<file path="src/rtl/branch_ctrl_if.sv">
// Request/response bundle between the main controller FSM, the zero-flag
// register and branch_ctrl. The master side is the controller/flag register;
// the slave side is branch_ctrl.
interface branch_ctrl_if #(
  parameter int unsigned ADDR_W = 8
);
  localparam int unsigned CNT_W = 16;

  logic              pc_inc;
  logic              br_req;
  logic [1:0]        br_type;
  logic [ADDR_W-1:0] br_target;
  logic              z_in;
  logic              z_rd_en;
  logic [ADDR_W-1:0] pc;
  logic              br_busy;
  logic              br_done;
  logic              br_taken;
  logic [CNT_W-1:0]  br_cnt;

  modport master (
    output pc_inc, br_req, br_type, br_target, z_in,
    input  z_rd_en, pc, br_busy, br_done, br_taken, br_cnt
  );

  modport slave (
    input  pc_inc, br_req, br_type, br_target, z_in,
    output z_rd_en, pc, br_busy, br_done, br_taken, br_cnt
  );
endinterface

</file>
<file path="src/rtl/branch_ctrl.sv">
// Program counter and conditional-branch sequencer. Owns the zero-flag
// register output-enable, reads the flag and resolves JMP/JMPZ/JMPNZ.
// Optional feature macro: BR_TAKEN_CNT_EN builds a saturating 16-bit
// taken-branch counter on br_cnt; without it br_cnt is tied to zero.
module branch_ctrl #(
  parameter int unsigned          ADDR_W   = 8,
  parameter logic [ADDR_W-1:0]    RST_ADDR = '0
) (
  input  logic          clk,
  input  logic          RST,
  branch_ctrl_if.slave  bus
);

  localparam int unsigned CNT_W = 16;

  localparam logic [1:0] BR_JMP   = 2'b00;
  localparam logic [1:0] BR_JMPZ  = 2'b01;
  localparam logic [1:0] BR_JMPNZ = 2'b10;
  localparam logic [1:0] BR_RSV   = 2'b11;

  typedef enum logic [1:0] {
    IDLE = 2'd0,
    RDZ  = 2'd1,
    EVAL = 2'd2
  } state_t;

  state_t            state_q, state_d;
  logic [ADDR_W-1:0] pc_q, pc_d;
  logic [ADDR_W-1:0] tgt_q, tgt_d;
  logic              jnz_q, jnz_d;
  logic              z_rd_en_q, z_rd_en_d;
  logic              busy_q, busy_d;
  logic              done_q, done_d;
  logic              taken_q, taken_d;

  // State and output registers; reset aborts any branch in flight.
  always_ff @(posedge clk or negedge RST) begin
    if (!RST) begin
      state_q   <= IDLE;
      pc_q      <= RST_ADDR;
      tgt_q     <= '0;
      jnz_q     <= 1'b0;
      z_rd_en_q <= 1'b0;
      busy_q    <= 1'b0;
      done_q    <= 1'b0;
      taken_q   <= 1'b0;
    end else begin
      state_q   <= state_d;
      pc_q      <= pc_d;
      tgt_q     <= tgt_d;
      jnz_q     <= jnz_d;
      z_rd_en_q <= z_rd_en_d;
      busy_q    <= busy_d;
      done_q    <= done_d;
      taken_q   <= taken_d;
    end
  end

  // Next-state, PC update and branch resolution.
  always_comb begin
    state_d   = state_q;
    pc_d      = pc_q;
    tgt_d     = tgt_q;
    jnz_d     = jnz_q;
    z_rd_en_d = 1'b0;
    done_d    = 1'b0;
    taken_d   = 1'b0;
    case (state_q)
      IDLE: begin
        if (bus.br_req) begin
          case (bus.br_type)
            BR_JMP: begin
              pc_d    = bus.br_target;
              done_d  = 1'b1;
              taken_d = 1'b1;
            end
            BR_RSV: begin
              pc_d   = pc_q + ADDR_W'(1);
              done_d = 1'b1;
            end
            default: begin
              tgt_d     = bus.br_target;
              jnz_d     = (bus.br_type == BR_JMPNZ);
              z_rd_en_d = 1'b1;
              state_d   = RDZ;
            end
          endcase
        end else if (bus.pc_inc) begin
          pc_d = pc_q + ADDR_W'(1);
        end
      end
      RDZ: begin
        state_d = EVAL;
      end
      EVAL: begin
        // JMPZ takes on z=1, JMPNZ on z=0.
        taken_d = bus.z_in ^ jnz_q;
        pc_d    = taken_d ? tgt_q : pc_q + ADDR_W'(1);
        done_d  = 1'b1;
        state_d = IDLE;
      end
      default: begin
        state_d = IDLE;
      end
    endcase
    busy_d = (state_d != IDLE);
  end

`ifdef BR_TAKEN_CNT_EN
  logic [CNT_W-1:0] cnt_q;

  // Saturating count of taken branches, aligned with the br_done pulse.
  always_ff @(posedge clk or negedge RST) begin
    if (!RST) begin
      cnt_q <= '0;
    end else if (done_d && taken_d && (cnt_q != '1)) begin
      cnt_q <= cnt_q + CNT_W'(1);
    end
  end

  assign bus.br_cnt = cnt_q;
`else
  assign bus.br_cnt = CNT_W'(0);
`endif

  assign bus.pc       = pc_q;
  assign bus.z_rd_en  = z_rd_en_q;
  assign bus.br_busy  = busy_q;
  assign bus.br_done  = done_q;
  assign bus.br_taken = taken_q;

endmodule

</file>
<file path="src/flat_wrapper.sv">
// flat-port wrapper written by rule: the top's interface ports become plain ports
module branch_ctrl_flat 
#(
  parameter int unsigned          ADDR_W   = 8,
  parameter logic [ADDR_W-1:0]    RST_ADDR = '0
)
  (clk, RST, bus_pc_inc, bus_br_req, bus_br_type, bus_br_target, bus_z_in, bus_z_rd_en, bus_pc, bus_br_busy, bus_br_done, bus_br_taken, bus_br_cnt);
  branch_ctrl_if #(.ADDR_W(ADDR_W)) bus_i ();
  input  logic clk;
  input  logic RST;
  input wire logic [$bits(bus_i.pc_inc)-1:0] bus_pc_inc;
  input wire logic [$bits(bus_i.br_req)-1:0] bus_br_req;
  input wire logic [$bits(bus_i.br_type)-1:0] bus_br_type;
  input wire logic [$bits(bus_i.br_target)-1:0] bus_br_target;
  input wire logic [$bits(bus_i.z_in)-1:0] bus_z_in;
  output wire logic [$bits(bus_i.z_rd_en)-1:0] bus_z_rd_en;
  output wire logic [$bits(bus_i.pc)-1:0] bus_pc;
  output wire logic [$bits(bus_i.br_busy)-1:0] bus_br_busy;
  output wire logic [$bits(bus_i.br_done)-1:0] bus_br_done;
  output wire logic [$bits(bus_i.br_taken)-1:0] bus_br_taken;
  output wire logic [$bits(bus_i.br_cnt)-1:0] bus_br_cnt;
  assign bus_i.pc_inc = bus_pc_inc;
  assign bus_i.br_req = bus_br_req;
  assign bus_i.br_type = bus_br_type;
  assign bus_i.br_target = bus_br_target;
  assign bus_i.z_in = bus_z_in;
  assign bus_z_rd_en = bus_i.z_rd_en;
  assign bus_pc = bus_i.pc;
  assign bus_br_busy = bus_i.br_busy;
  assign bus_br_done = bus_i.br_done;
  assign bus_br_taken = bus_i.br_taken;
  assign bus_br_cnt = bus_i.br_cnt;
  branch_ctrl #(.ADDR_W(ADDR_W), .RST_ADDR(RST_ADDR)) u_core (.clk(clk), .RST(RST), .bus(bus_i));
endmodule
</file>
<file path="config.mk">
export PLATFORM = ihp-sg13g2
export DESIGN_NAME = branch_ctrl_flat
export DESIGN_NICKNAME = d
export VERILOG_FILES = /design/src/rtl/branch_ctrl_if.sv /design/src/rtl/branch_ctrl.sv /design/src/flat_wrapper.sv
export SDC_FILE = /design/constraint.sdc
export NUM_CORES = 1
export LEC_CHECK = 0
export BUFFER_PORTS_ARGS = -buffer_cell sg13g2_buf_1
export CORE_MARGIN = 24
export CORE_UTILIZATION = 55
export DETAILED_ROUTE_END_ITERATION = 10
export PLACE_DENSITY = 0.86
export SLEW_MARGIN = 20
export SYNTH_ARGS = -nofsm -noshare
export SYNTH_HDL_FRONTEND = slang
export SYNTH_SLANG_ARGS = --single-unit
</file>
<file path="constraint.sdc">
create_clock -name clk -period 2.2 [get_ports clk]
set_clock_uncertainty 0.15 [all_clocks]
set_input_delay 0.55 -clock clk [delete_from_list [all_inputs] [get_ports clk]]
set_output_delay 0.55 -clock clk [all_outputs]
set_load 0.01 [all_outputs]
</file>
# Word-level counts from Yosys, hierarchy flattened
# Cells that the tools add are included.
[op_classes]
addsub = 1
eq_ne = 6
n_mux = 17
bitwise_logic = 2
reduce_logical = 7
[ops]
columns = ["cell", "count"]
rows = [
  ["$pmux 8 s2", 2],
  ["$mux 8", 3],
  ["$add 8x1->8 const B", 1],
  ["$mux 1", 7],
  ["$eq 2x2->1 const B", 3],
  ["$reduce_and 3->1", 2],
  ["$logic_not 2->1", 2],
  ["$mux 2", 2],
  ["$ne 4x4->1 const B", 1],
  ["$pmux 1 s2", 2],
  ["$pmux 2 s2", 1],
  ["$reduce_bool 2->1", 2],
  ["$ne 3x3->1 const B", 1],
  ["$eq 2x1->1 const B", 1],
  ["$reduce_or 2->1", 1],
  ["$not 1->1", 1],
  ["$xor 1x1->1", 1],
]
[totals]
ff_bits = 23
inputBits = 15
output_inout_bits = 28
elab_cells = 41

# Depth between registers and ports, before layout
# Gate-level depths: netlist (run 1).
[logic_depth]
ltp_word = 6
ltp_mapped = 7
mapped_depth_nobuf = 5

# Worst setup path after synthesis (run 1)
# No wires, ideal clock.
[synth_path]
path_kind = "input to register"
startpoint = "input port bus_br_type[1]"
endpoint = "register u_core.pc_q[0] (netlist: u_core.bus.pc[0])"
arrival_time_ps = 1240
required_time_ps = 1928
slack_ps = 688
cell_stages = 6
path_cell_list = "xnor2_1 -> nor4_2 -> or3_1 -> buf_2 -> buf_8 -> mux2_1"
[synth_via]
elab_chain_cells = 4
[synth_lines]
columns = ["item", "line", "rtl"]
rows = [
  ["start: declaration", "flat_wrapper.sv:13", "input wire logic [$bits(bus_i.br_type)-1:0] bus_br_type;"],
  ["$eq 2x2->1 / $logic_not 2->1 (equally long branches)", "branch_ctrl.sv:71", "case (bus.br_type)"],
  ["$pmux 8 s2", "branch_ctrl.sv:71", ""],
  ["$mux 8", "branch_ctrl.sv:70", "if (bus.br_req) begin"],
  ["$pmux 8 s2", "branch_ctrl.sv:68", "case (state_q)"],
  ["end signal: assignment", "branch_ctrl.sv:49", "pc_q <= pc_d;"],
  ["end: declaration", "branch_ctrl.sv:28", "logic [ADDR_W-1:0] pc_q, pc_d;"],
]
# Several ways; a longest one is shown, not always the timed one.
# A chain may end at the register's enable or synchronous reset.

# Worst setup path in the final report (run 1)
[layout_path]
startpoint = "input port bus_br_type[1]"
endpoint = "register u_core.pc_q[7] (netlist: u_core.bus.pc[7])"
# The elaborated chain is that of the path after synthesis.

==> metrics.cfg, run 1 <==
[floorplanning]
initial_core_util_pct=57.4
die_w_um=111
die_y_um=111
tapCellCount=0
coreArea_mm2=0.00380
rows=16
fp.dieArea_mm2=0.0123
ios=43

[cts]
clockBufferDepth=2
cts.sinks=22
cts_hold_buf=0
cts-root-buf=buf_2
clock_latency_ps=200
postCtsSetupBuffers=0
numCtsBuffers=5
htree_levels=2
cts_resized=0
clk_pin_slew_ps=60
cts_tree=built

[worst_setup_path]
worstSetupStartpointType=input port
crit_path_end_kind=flip-flop
reg2reg_from=u_core.bus.z_rd_en$_DFF_PN0_
required_ps=2120
rr_worst_depth=7
cp_top_family=simple AND/OR/NAND/NOR gates
critical_path.slowest_cell=or3_1
crit_buf_inv=2
crit_type=in -> reg
crit_chain=buf_1, xnor2_1, nor4_2, or3_1, buf_1, o21ai_1, o21ai_1
max_stage_delay_ps=230
critical_path_arrival_ps=1520
crit_fanout=8
regToRegSetupSlack_ps=770
r2r-end=u_core.bus.pc[2]$_DFFE_PN0P_

[yosys]
yosysMostFrequentCell=dfrbpq_1
netlist_area_mm2=0.00218
syn_avg_cell_area_um2=16.8
synth_seq_cells=22
synth_commonest_cells=dfrbpq_1, buf_1, o21ai_1
ys.flop_type=dfrbpq_1
yosysTopAreaCellShare_pct=49.3
yosysWarningCount=1
synth_top_area_cell=dfrbpq_1
yosys.cell_types.count=24
netlist_top_cells_area=dfrbpq_1, mux2_1, o21ai_1
synth-seq-area-share_pct=49.3
synth_cells=130

[route]
first_pass_iters=4
drt_iter0_drc=95
vias=1030
via_per_inst=6.20
final_antenna_net_count=0
drt_wl_total_mm=4.50
drc=0
wl_per_cell_um=27.1

[timing]
worst_pin_slew_ps=258
period_share_pct=72.8
setup_tns_ps=0
drv_fanout=0
fmax_mhz=624
rsz0062_at_grt=false
setup_viol=0
timing.final.ws_setup_ps=598
slew_headroom_pct=89.7
timing.final.crit_period_ps=1600
slew_viol_final=0
final-hold-violation-count=0

[placed_design]
port_buffers=26
pre_cts_ws_ps=405
postPlaceCellArea_mm2=0.00236
gp_congestion=0.496
hpwlAfterDp_mm=3.71

[hold_path]
min_path_cells=2
hp-class=reg -> reg
min_from=u_core.tgt_q[0]$_DFFE_PN0P_
whs_endpoint=u_core.tgt_q[0]$_DFFE_PN0P_

[final_layout]
layout.nets=181
fin_area_mm2=0.00242
synthToLayoutAreaGrowth_pct=10.8
final_layout_size_suffix_gt1_share_pct=4.22
final_core_util_pct=63.6
diodes=0

[power]
seq_power_share_pct=67.3
netSwitchingPower_uw=288
clkPwrFrac_pct=11.4
p_int_uw=848
static-leakage-power_nw=98.9
p_sw_share_pct=25.4
p_per_area_mw_per_mm2=469
comb_power_share_pct=21.3
vdd_ir_drop_max_v=0.00369

[global_route]
grt_max_degree=9
overflow=0
antenna_found_initial=0
grt_pass1_vias=986
grt_pass1_wl_mm=7.05
grt_util_all_layers_pct=5.33

[run_status]
status=completed

[job]
max_cap_violations=0

-- area by class of cell --
class / instances / area [um2]
tie cells: 16 / 116
clock buffers: 5 / 45.4
multi-input cells: 77 / 860
fillers: 191 / 1380
clock inverters: 2 / 10.9
repair buffers: 38 / 278
flip-flops and latches: 22 / 1080
inverters: 6 / 32.7
-- power groups by stage --
stage,combinational [mW],clock (mW),sequential (mW)
finish,0.242,0.130,0.764
global route,0.274,0.150,0.778
CTS,0.245,0.133,0.764
detailed placement,0.242,0,0.772
global placement,0.230,0,0.767
floorplan,0.153,0,0.770
-- how the worst max path moves through the flow --
stage                               from                           end  cells after the start  slack (ps)
final                     bus_br_type[1]  u_core.bus.pc[7]$_DFFE_PN0P_                      7         600
after global placement    bus_br_type[1]   u_core.tgt_q[3]$_DFFE_PN0P_                      6         450
after CTS                 bus_br_type[1]   u_core.tgt_q[1]$_DFFE_PN0P_                      6         600
after global routing      bus_br_type[1]  u_core.bus.pc[7]$_DFFE_PN0P_                      7         520
after detailed placement  bus_br_type[1]  u_core.bus.pc[7]$_DFFE_PN0P_                      7         400
after floorplan           bus_br_type[1]  u_core.bus.pc[0]$_DFFE_PN0P_                      6         690
-- worst reg2reg max path, stage delays in order, from the launching register on --
cell	delay, ps
dfrbpq_1	240
nand2b_1	120
nor2_1	230
buf_2	170
buf_1	130
nor4_1	70
a221oi_1	100
o21ai_1	80
-- logic make-up (layout without fill, tap and decap cells) --
logic type	count (synthesis)	in the layout	share of synthesized area [%]
other	1	16	0.332
XOR/XNOR	2	2	1.33
flip-flops	22	22	49.3
multiplexers	8	8	6.64
buffers and inverters	30	51	11.0
AND/OR/NAND/NOR	40	40	18.2
AO/OA/AOI/OAI	27	27	13.2
-- flip-flops by register name, summed over array words and instances (netlist names) --
| name | count |
|---|---|
| u_core.bus.z_rd_en | 1 |
| u_core.state_q | 1 |
| u_core.bus.br_taken | 1 |
| u_core.bus.br_busy | 1 |
| u_core.jnz_q | 1 |
| u_core.tgt_q | 8 |
| u_core.bus.br_done | 1 |
| u_core.bus.pc | 8 |
-- per-stage QoR --
| stage | instances | hold slack [ps] | total power, mW |
|---|---|---|---|
| finish | 166 | 166 | 1.14 |
| global placement | 159 | 141 | 0.997 |
| detailed placement | 159 | 150 | 1.01 |
| floorplan | 145 | 129 | 0.923 |
| global route | 166 | 196 | 1.20 |
| CTS | 166 | 171 | 1.14 |
-- routing by layer --
layer / wire [um] / GRT usage (%)
Metal4: 271 / 0
Metal2: 2590 / 16.3
Metal3: 1630 / 6.31
Metal5: 0 / 0
-- layout by cell type (no fill, tap or decap), types with 2 or more instances in the layout --
master    Yosys  routed
xnor2_1       2       2
o21ai_1      16      16
dfrbpq_1     22      22
a21oi_1       3       3
and4_1        2       2
buf_2         5       6
or2_1         2       2
nor2_1        2       2
tielo         1      16
or3_1         2       2
nand2_1       5       5
a221oi_1      8       8
buf_1        17      37
nor3_1       12      12
and3_1        2       2
inv_1         6       8
and2_1        5       5
mux2_1        8       8
nor4_1        5       5
(Power assumes the default switching activity.)
==> inputs of run 2 (changes only) <==
Settings changed: ABC_AREA from default to 1, CORE_UTILIZATION 55 to 46, PLACE_DENSITY 0.86 to 0.77.
Clock period 2.2 ns to 1.4 ns, I/O delays scaled along.
==> metrics.cfg, run 2 <==
[worst_setup_path]
rr_worst_depth=8
crit_fanout=8
r2r-end=u_core.bus.pc[2]$_DFFE_PN0P_
critical_path_arrival_ps=1110
reg2reg_from=u_core.state_q[1]$_DFF_PN0_
regToRegSetupSlack_ps=230
worstSetupStartpointType=input port
crit_path_end_kind=flip-flop
required_ps=1320
crit_type=in -> reg

[route]
wl_per_cell_um=25.1
metal2_length_mm=2.26
drt_wl_total_mm=4.46
route.metal3.wl_mm=1.95
drc=0
dr_wl_metal4_um=253
first_pass_iters=4
via_per_inst=5.78
vias=1029
drt_iter0_drc=98
final_antenna_net_count=0

[power]
static-leakage-power_nw=132
p_per_area_mw_per_mm2=750
vdd_ir_drop_max_v=0.00554

[global_route]
grt_util_all_layers_pct=4.68
antenna_found_initial=0
grt_pass1_wl_mm=6.96
overflow=0
grt_pass1_vias=1042
grt_max_degree=9

[timing]
fmax_mhz=842
period_share_pct=84.9
setup_tns_ps=0
worst_pin_slew_ps=212
slew_headroom_pct=91.5
timing.final.ws_setup_ps=212
rsz0062_at_grt=false
setup_viol=0
final-hold-violation-count=0
slew_viol_final=0
timing.final.crit_period_ps=1190
drv_fanout=0

[yosys]
synth_seq_cells=22
yosysTopAreaCellShare_pct=50.4
yosysMostFrequentCell=dfrbpq_1
synth_top_area_cell=dfrbpq_1
ys.flop_type=dfrbpq_1
synth-seq-area-share_pct=50.4
yosys.cell_types.count=27
netlist_area_mm2=0.00214
yosysWarningCount=1
syn_avg_cell_area_um2=16.0
synth_cells=134
synth_commonest_cells=dfrbpq_1, buf_1, nand2_1
netlist_top_cells_area=dfrbpq_1, mux2_1, buf_1

[placed_design]
gp_congestion=0.553
pre_cts_ws_ps=25.7
port_buffers=26
hpwlAfterDp_mm=3.72
postPlaceCellArea_mm2=0.00241

[cts]
cts.sinks=22
cts_resized=0
postCtsSetupBuffers=0
clockBufferDepth=2
clock_latency_ps=200
cts_tree=built
cts-root-buf=buf_2
htree_levels=2
numCtsBuffers=5
cts_hold_buf=0
clk_pin_slew_ps=70

[hold_path]
whs_endpoint=u_core.tgt_q[0]$_DFFE_PN0P_
min_from=u_core.tgt_q[0]$_DFFE_PN0P_
hp-class=reg -> reg
min_path_cells=2

[run_status]
status=completed

[floorplanning]
ios=43
initial_core_util_pct=48.8
fp.dieArea_mm2=0.0135
tapCellCount=0
die_y_um=116
coreArea_mm2=0.00438
rows=17
die_w_um=116

[final_layout]
layout.nets=193
synthToLayoutAreaGrowth_pct=15.6
final_layout_size_suffix_gt1_share_pct=12.9
fin_area_mm2=0.00247
num-fill-cells=236
layout_common_cells=buf_1, dfrbpq_1, tielo, inv_1, nand2_1
diodes=0
multi_input_area_um2=831
register_area_mm2=0.00108
final_common_cell=buf_1

[job]
max_cap_violations=0

run 2: layout make-up:
type | count | share of cell area (%)
Timing Repair Buffer | 39 | 11.9
Sequential cell | 22 | 43.6
Multi-Input combinational cell | 78 | 33.6
Tie cell | 16 | 4.70
Inverter | 16 | 3.89
Clock inverter | 2 | 0.441
Clock buffer | 5 | 1.84
run 2: critical path, cell delays in order:
cell      delay, ps
buf_1            90
xor2_1          130
nand2_2          80
nand2b_2        110
inv_2           100
buf_1           100
nand3_1          90
o21ai_1          50
run 2: kinds of logic after synthesis:
group	count (synthesis)	synth area share, %
other	1	0.340
AO/OA/AOI/OAI	23	11.3
buffers and inverters	33	10.4
flip-flops	22	50.4
multiplexers	7	5.94
XOR/XNOR	3	2.04
AND/OR/NAND/NOR	45	19.6
run 2: how the worst max path moves through the flow:
stage | slack, ps | depth (start not counted) | start | to
2_1_floorplan | 230 | 8 | bus_br_req | u_core.bus.pc[5]$_DFFE_PN0P_
3_3_place_gp | 90 | 8 | bus_br_type[1] | u_core.bus.pc[0]$_DFFE_PN0P_
4_1_cts | 230 | 8 | bus_br_type[1] | u_core.bus.pc[0]$_DFFE_PN0P_
5_1_grt | 120 | 6 | u_core.bus.pc[0]$_DFFE_PN0P_ | u_core.bus.pc[7]$_DFFE_PN0P_
6_report | 210 | 8 | bus_br_type[1] | u_core.bus.pc[0]$_DFFE_PN0P_
3_5_place_dp | 30 | 8 | bus_br_type[1] | u_core.bus.pc[0]$_DFFE_PN0P_
run 2: per-stage QoR:
step                      utilization (%)  power (mW)  hold WS (ps)  instances
after floorplan                         -        1.49           118        149
after global placement               55.1        1.64           126        171
after detailed placement             55.1        1.66           155        171
after CTS                            56.4        1.87           175        178
after global routing                 56.4        1.96           179        178
final                                56.4        1.85           169        178
run 2: routing by layer:
layer	up-vias	global-route usage [%]	share of wire, %
Metal1	523	-	-
Metal2	469	11.8	51
Metal3	37	7.15	44
Metal4	0	0.410	5.7
Metal5	-	0	0
run 2: power by group:
group	internal, mW	switching [mW]	total (mW)
Clock	0.0758	0.134	0.210
Combinational	0.196	0.261	0.457
Sequential	1.09	0.0962	1.19
Total	1.36	0.492	1.85
==> inputs of run 3 (changes only) <==
Clock period 1.4 ns to 1 ns, I/O delays scaled along.
==> metrics.cfg, run 3 (same netlist as run 2, synthesis figures left out) <==
[hold_path]
hp-class=in -> reg
min_from=bus_br_target[0]
min_path_cells=3
whs_endpoint=u_core.tgt_q[0]$_DFFE_PN0P_

[placed_design]
dpl.cell_count=192
port_buffers=26
hpwlAfterDp_mm=3.87
postPlaceCellArea_mm2=0.00258
gp_congestion=0.553

[final_layout]
layout.nets=225
final_core_util_pct=66.2
fin_area_mm2=0.00290
diodes=0
final_layout_size_suffix_gt1_share_pct=24.3
num-fill-cells=219
final_common_cell=buf_1
layout_common_cells=buf_1, tielo, inv_1, buf_2, dfrbpq_1
synthToLayoutAreaGrowth_pct=35.7
final_cells=210

[worst_setup_path]
crit_path_end_kind=flip-flop
crit_fanout=6
critical_path.slowest_cell=dfrbpq_2
worstSetupStartpointType=flip-flop
r2r-end=u_core.bus.pc[1]$_DFFE_PN0P_
regToRegSetupSlack_ps=-120
crit_buf_inv=4
crit_type=reg -> reg
crit_chain=inv_4, buf_1, nand3b_1, nand2_1, nand2b_2, inv_4, buf_1, and3_1, a21oi_1
max_stage_delay_ps=210
rr_worst_depth=9
critical_path_arrival_ps=1060
reg2reg_from=u_core.state_q[1]$_DFF_PN0_
cp_top_family=simple AND/OR/NAND/NOR gates
required_ps=940

[floorplanning]
rows=17
coreArea_mm2=0.00438
initial_core_util_pct=48.8
ios=43
die_w_um=116
tapCellCount=0
fp.dieArea_mm2=0.0135
die_y_um=116

[cts]
htree_levels=2
clock_latency_ps=200
numCtsBuffers=5
clk_pin_slew_ps=70
clockBufferDepth=2
cts_tree=built
cts.sinks=22
cts-root-buf=buf_2

[route]
wl_per_cell_um=23.9
drc=0
metal2_length_mm=2.81
first_pass_iters=4
final_antenna_net_count=0
dr_wl_metal4_um=152
drt_iter0_drc=65
via_per_inst=5.25
vias=1102
drt_wl_total_mm=5.02
route.metal3.wl_mm=2.05

[run_status]
status=complete, but fails checks
violations=setup timing

[power]
vdd_ir_drop_max_v=0.0110
clkPwrFrac_pct=10.1
p_per_area_mw_per_mm2=1020
power.total_mw=2.96
comb_power_share_pct=33.7
static-leakage-power_nw=112
p_int_mw=2.18
p_sw_share_pct=26.2
seq_power_share_pct=56.2
netSwitchingPower_uw=774

[timing]
rsz0062_at_grt=true
slew_headroom_pct=93.8
period_share_pct=112
worst_pin_slew_ps=156
setup_viol=18
fmax_mhz=896
slew_viol_final=0
timing.final.ws_setup_ps=-116
setup_tns_ps=-1670
drv_fanout=0
final-hold-violation-count=0
timing.final.crit_period_ps=1120

[global_route]
grt_pass1_vias=1133
grt_util_all_layers_pct=4.99
antenna_found_initial=0
overflow=0
grt_max_degree=9
grt_pass1_wl_mm=7.49

[job]
max_cap_violations=0

[run 3: cell types whose count changed in the layout (fill, tap and decap cells not counted)]
cell and change:
buf_8 +9, dfrbpq_1 -8, buf_1 +13, inv_4 +1
nand2_2 +1, dfrbpq_2 +8, inv_2 -1, buf_4 +2
nand2_1 -1, buf_2 +8
[run 3: stage by stage]
stage / hold slack (ps) / setup slack (ps)
after floorplan: 118 / -76.9
after global placement: 127 / -168
after detailed placement: 138 / -209
after CTS: 74.7 / -89.1
after global routing: 71.7 / -185
final: 83.3 / -116
[run 3: worst max-delay path by stage]
stage,start,end,slack [ps],cells past startpoint
after floorplan,bus_z_in,u_core.bus.pc[5]$_DFFE_PN0P_,-80,7
after global placement,bus_br_type[1],u_core.tgt_q[3]$_DFFE_PN0P_,-170,6
after detailed placement,bus_z_in,u_core.bus.pc[1]$_DFFE_PN0P_,-210,7
after CTS,u_core.jnz_q$_DFFE_PN0P_,u_core.bus.pc[1]$_DFFE_PN0P_,-90,6
after global routing,u_core.state_q[1]$_DFF_PN0_,u_core.bus.pc[2]$_DFFE_PN0P_,-190,9
final,u_core.state_q[1]$_DFF_PN0_,u_core.bus.pc[1]$_DFFE_PN0P_,-120,9
[run 3: power by group through the flow]
| stage | sequential (mW) | combinational [mW] | clock (mW) |
|---|---|---|---|
| 6_report | 1.66 | 0.995 | 0.300 |
| 5_1_grt | 1.68 | 1.09 | 0.336 |
| 2_1_floorplan | 1.70 | 0.398 | 0 |
| 3_3_place_gp | 1.65 | 0.716 | 0 |
| 4_1_cts | 1.64 | 0.819 | 0.309 |
| 3_5_place_dp | 1.66 | 0.746 | 0 |
[run 3: layout make-up]
class | instances | area (um2) | area share [%]
Clock buffer | 5 | 45.4 | 1.56
Clock inverter | 2 | 10.9 | 0.375
Inverter | 16 | 99.8 | 3.44
Multi-Input combinational cell | 78 | 835 | 28.8
Sequential cell | 22 | 1090 | 37.6
Tie cell | 16 | 116 | 4.00
Timing Repair Buffer | 71 | 702 | 24.2
[run 3: what timing repair did]
item	4_1_cts	5_1_grt
setup endpoints to repair	21	26
gates resized for setup	13	16
hold buffers	0	0
setup buffers	7	5
pin swaps	10	7
[run 3: tightest hold or removal path, cell delays in order]
cell     delay [ps]
buf_1            50
inv_1            40
o21ai_1          60
[run 3: layer usage]
| metal | global-route usage, % | part of all wire, % | up-vias |
|---|---|---|---|
| Metal5 | 0 | 0 | - |
| Metal4 | 0.103 | 3.0 | 0 |
| Metal3 | 7.38 | 41 | 32 |
| Metal1 | - | - | 586 |
| Metal2 | 13.2 | 56 | 484 |
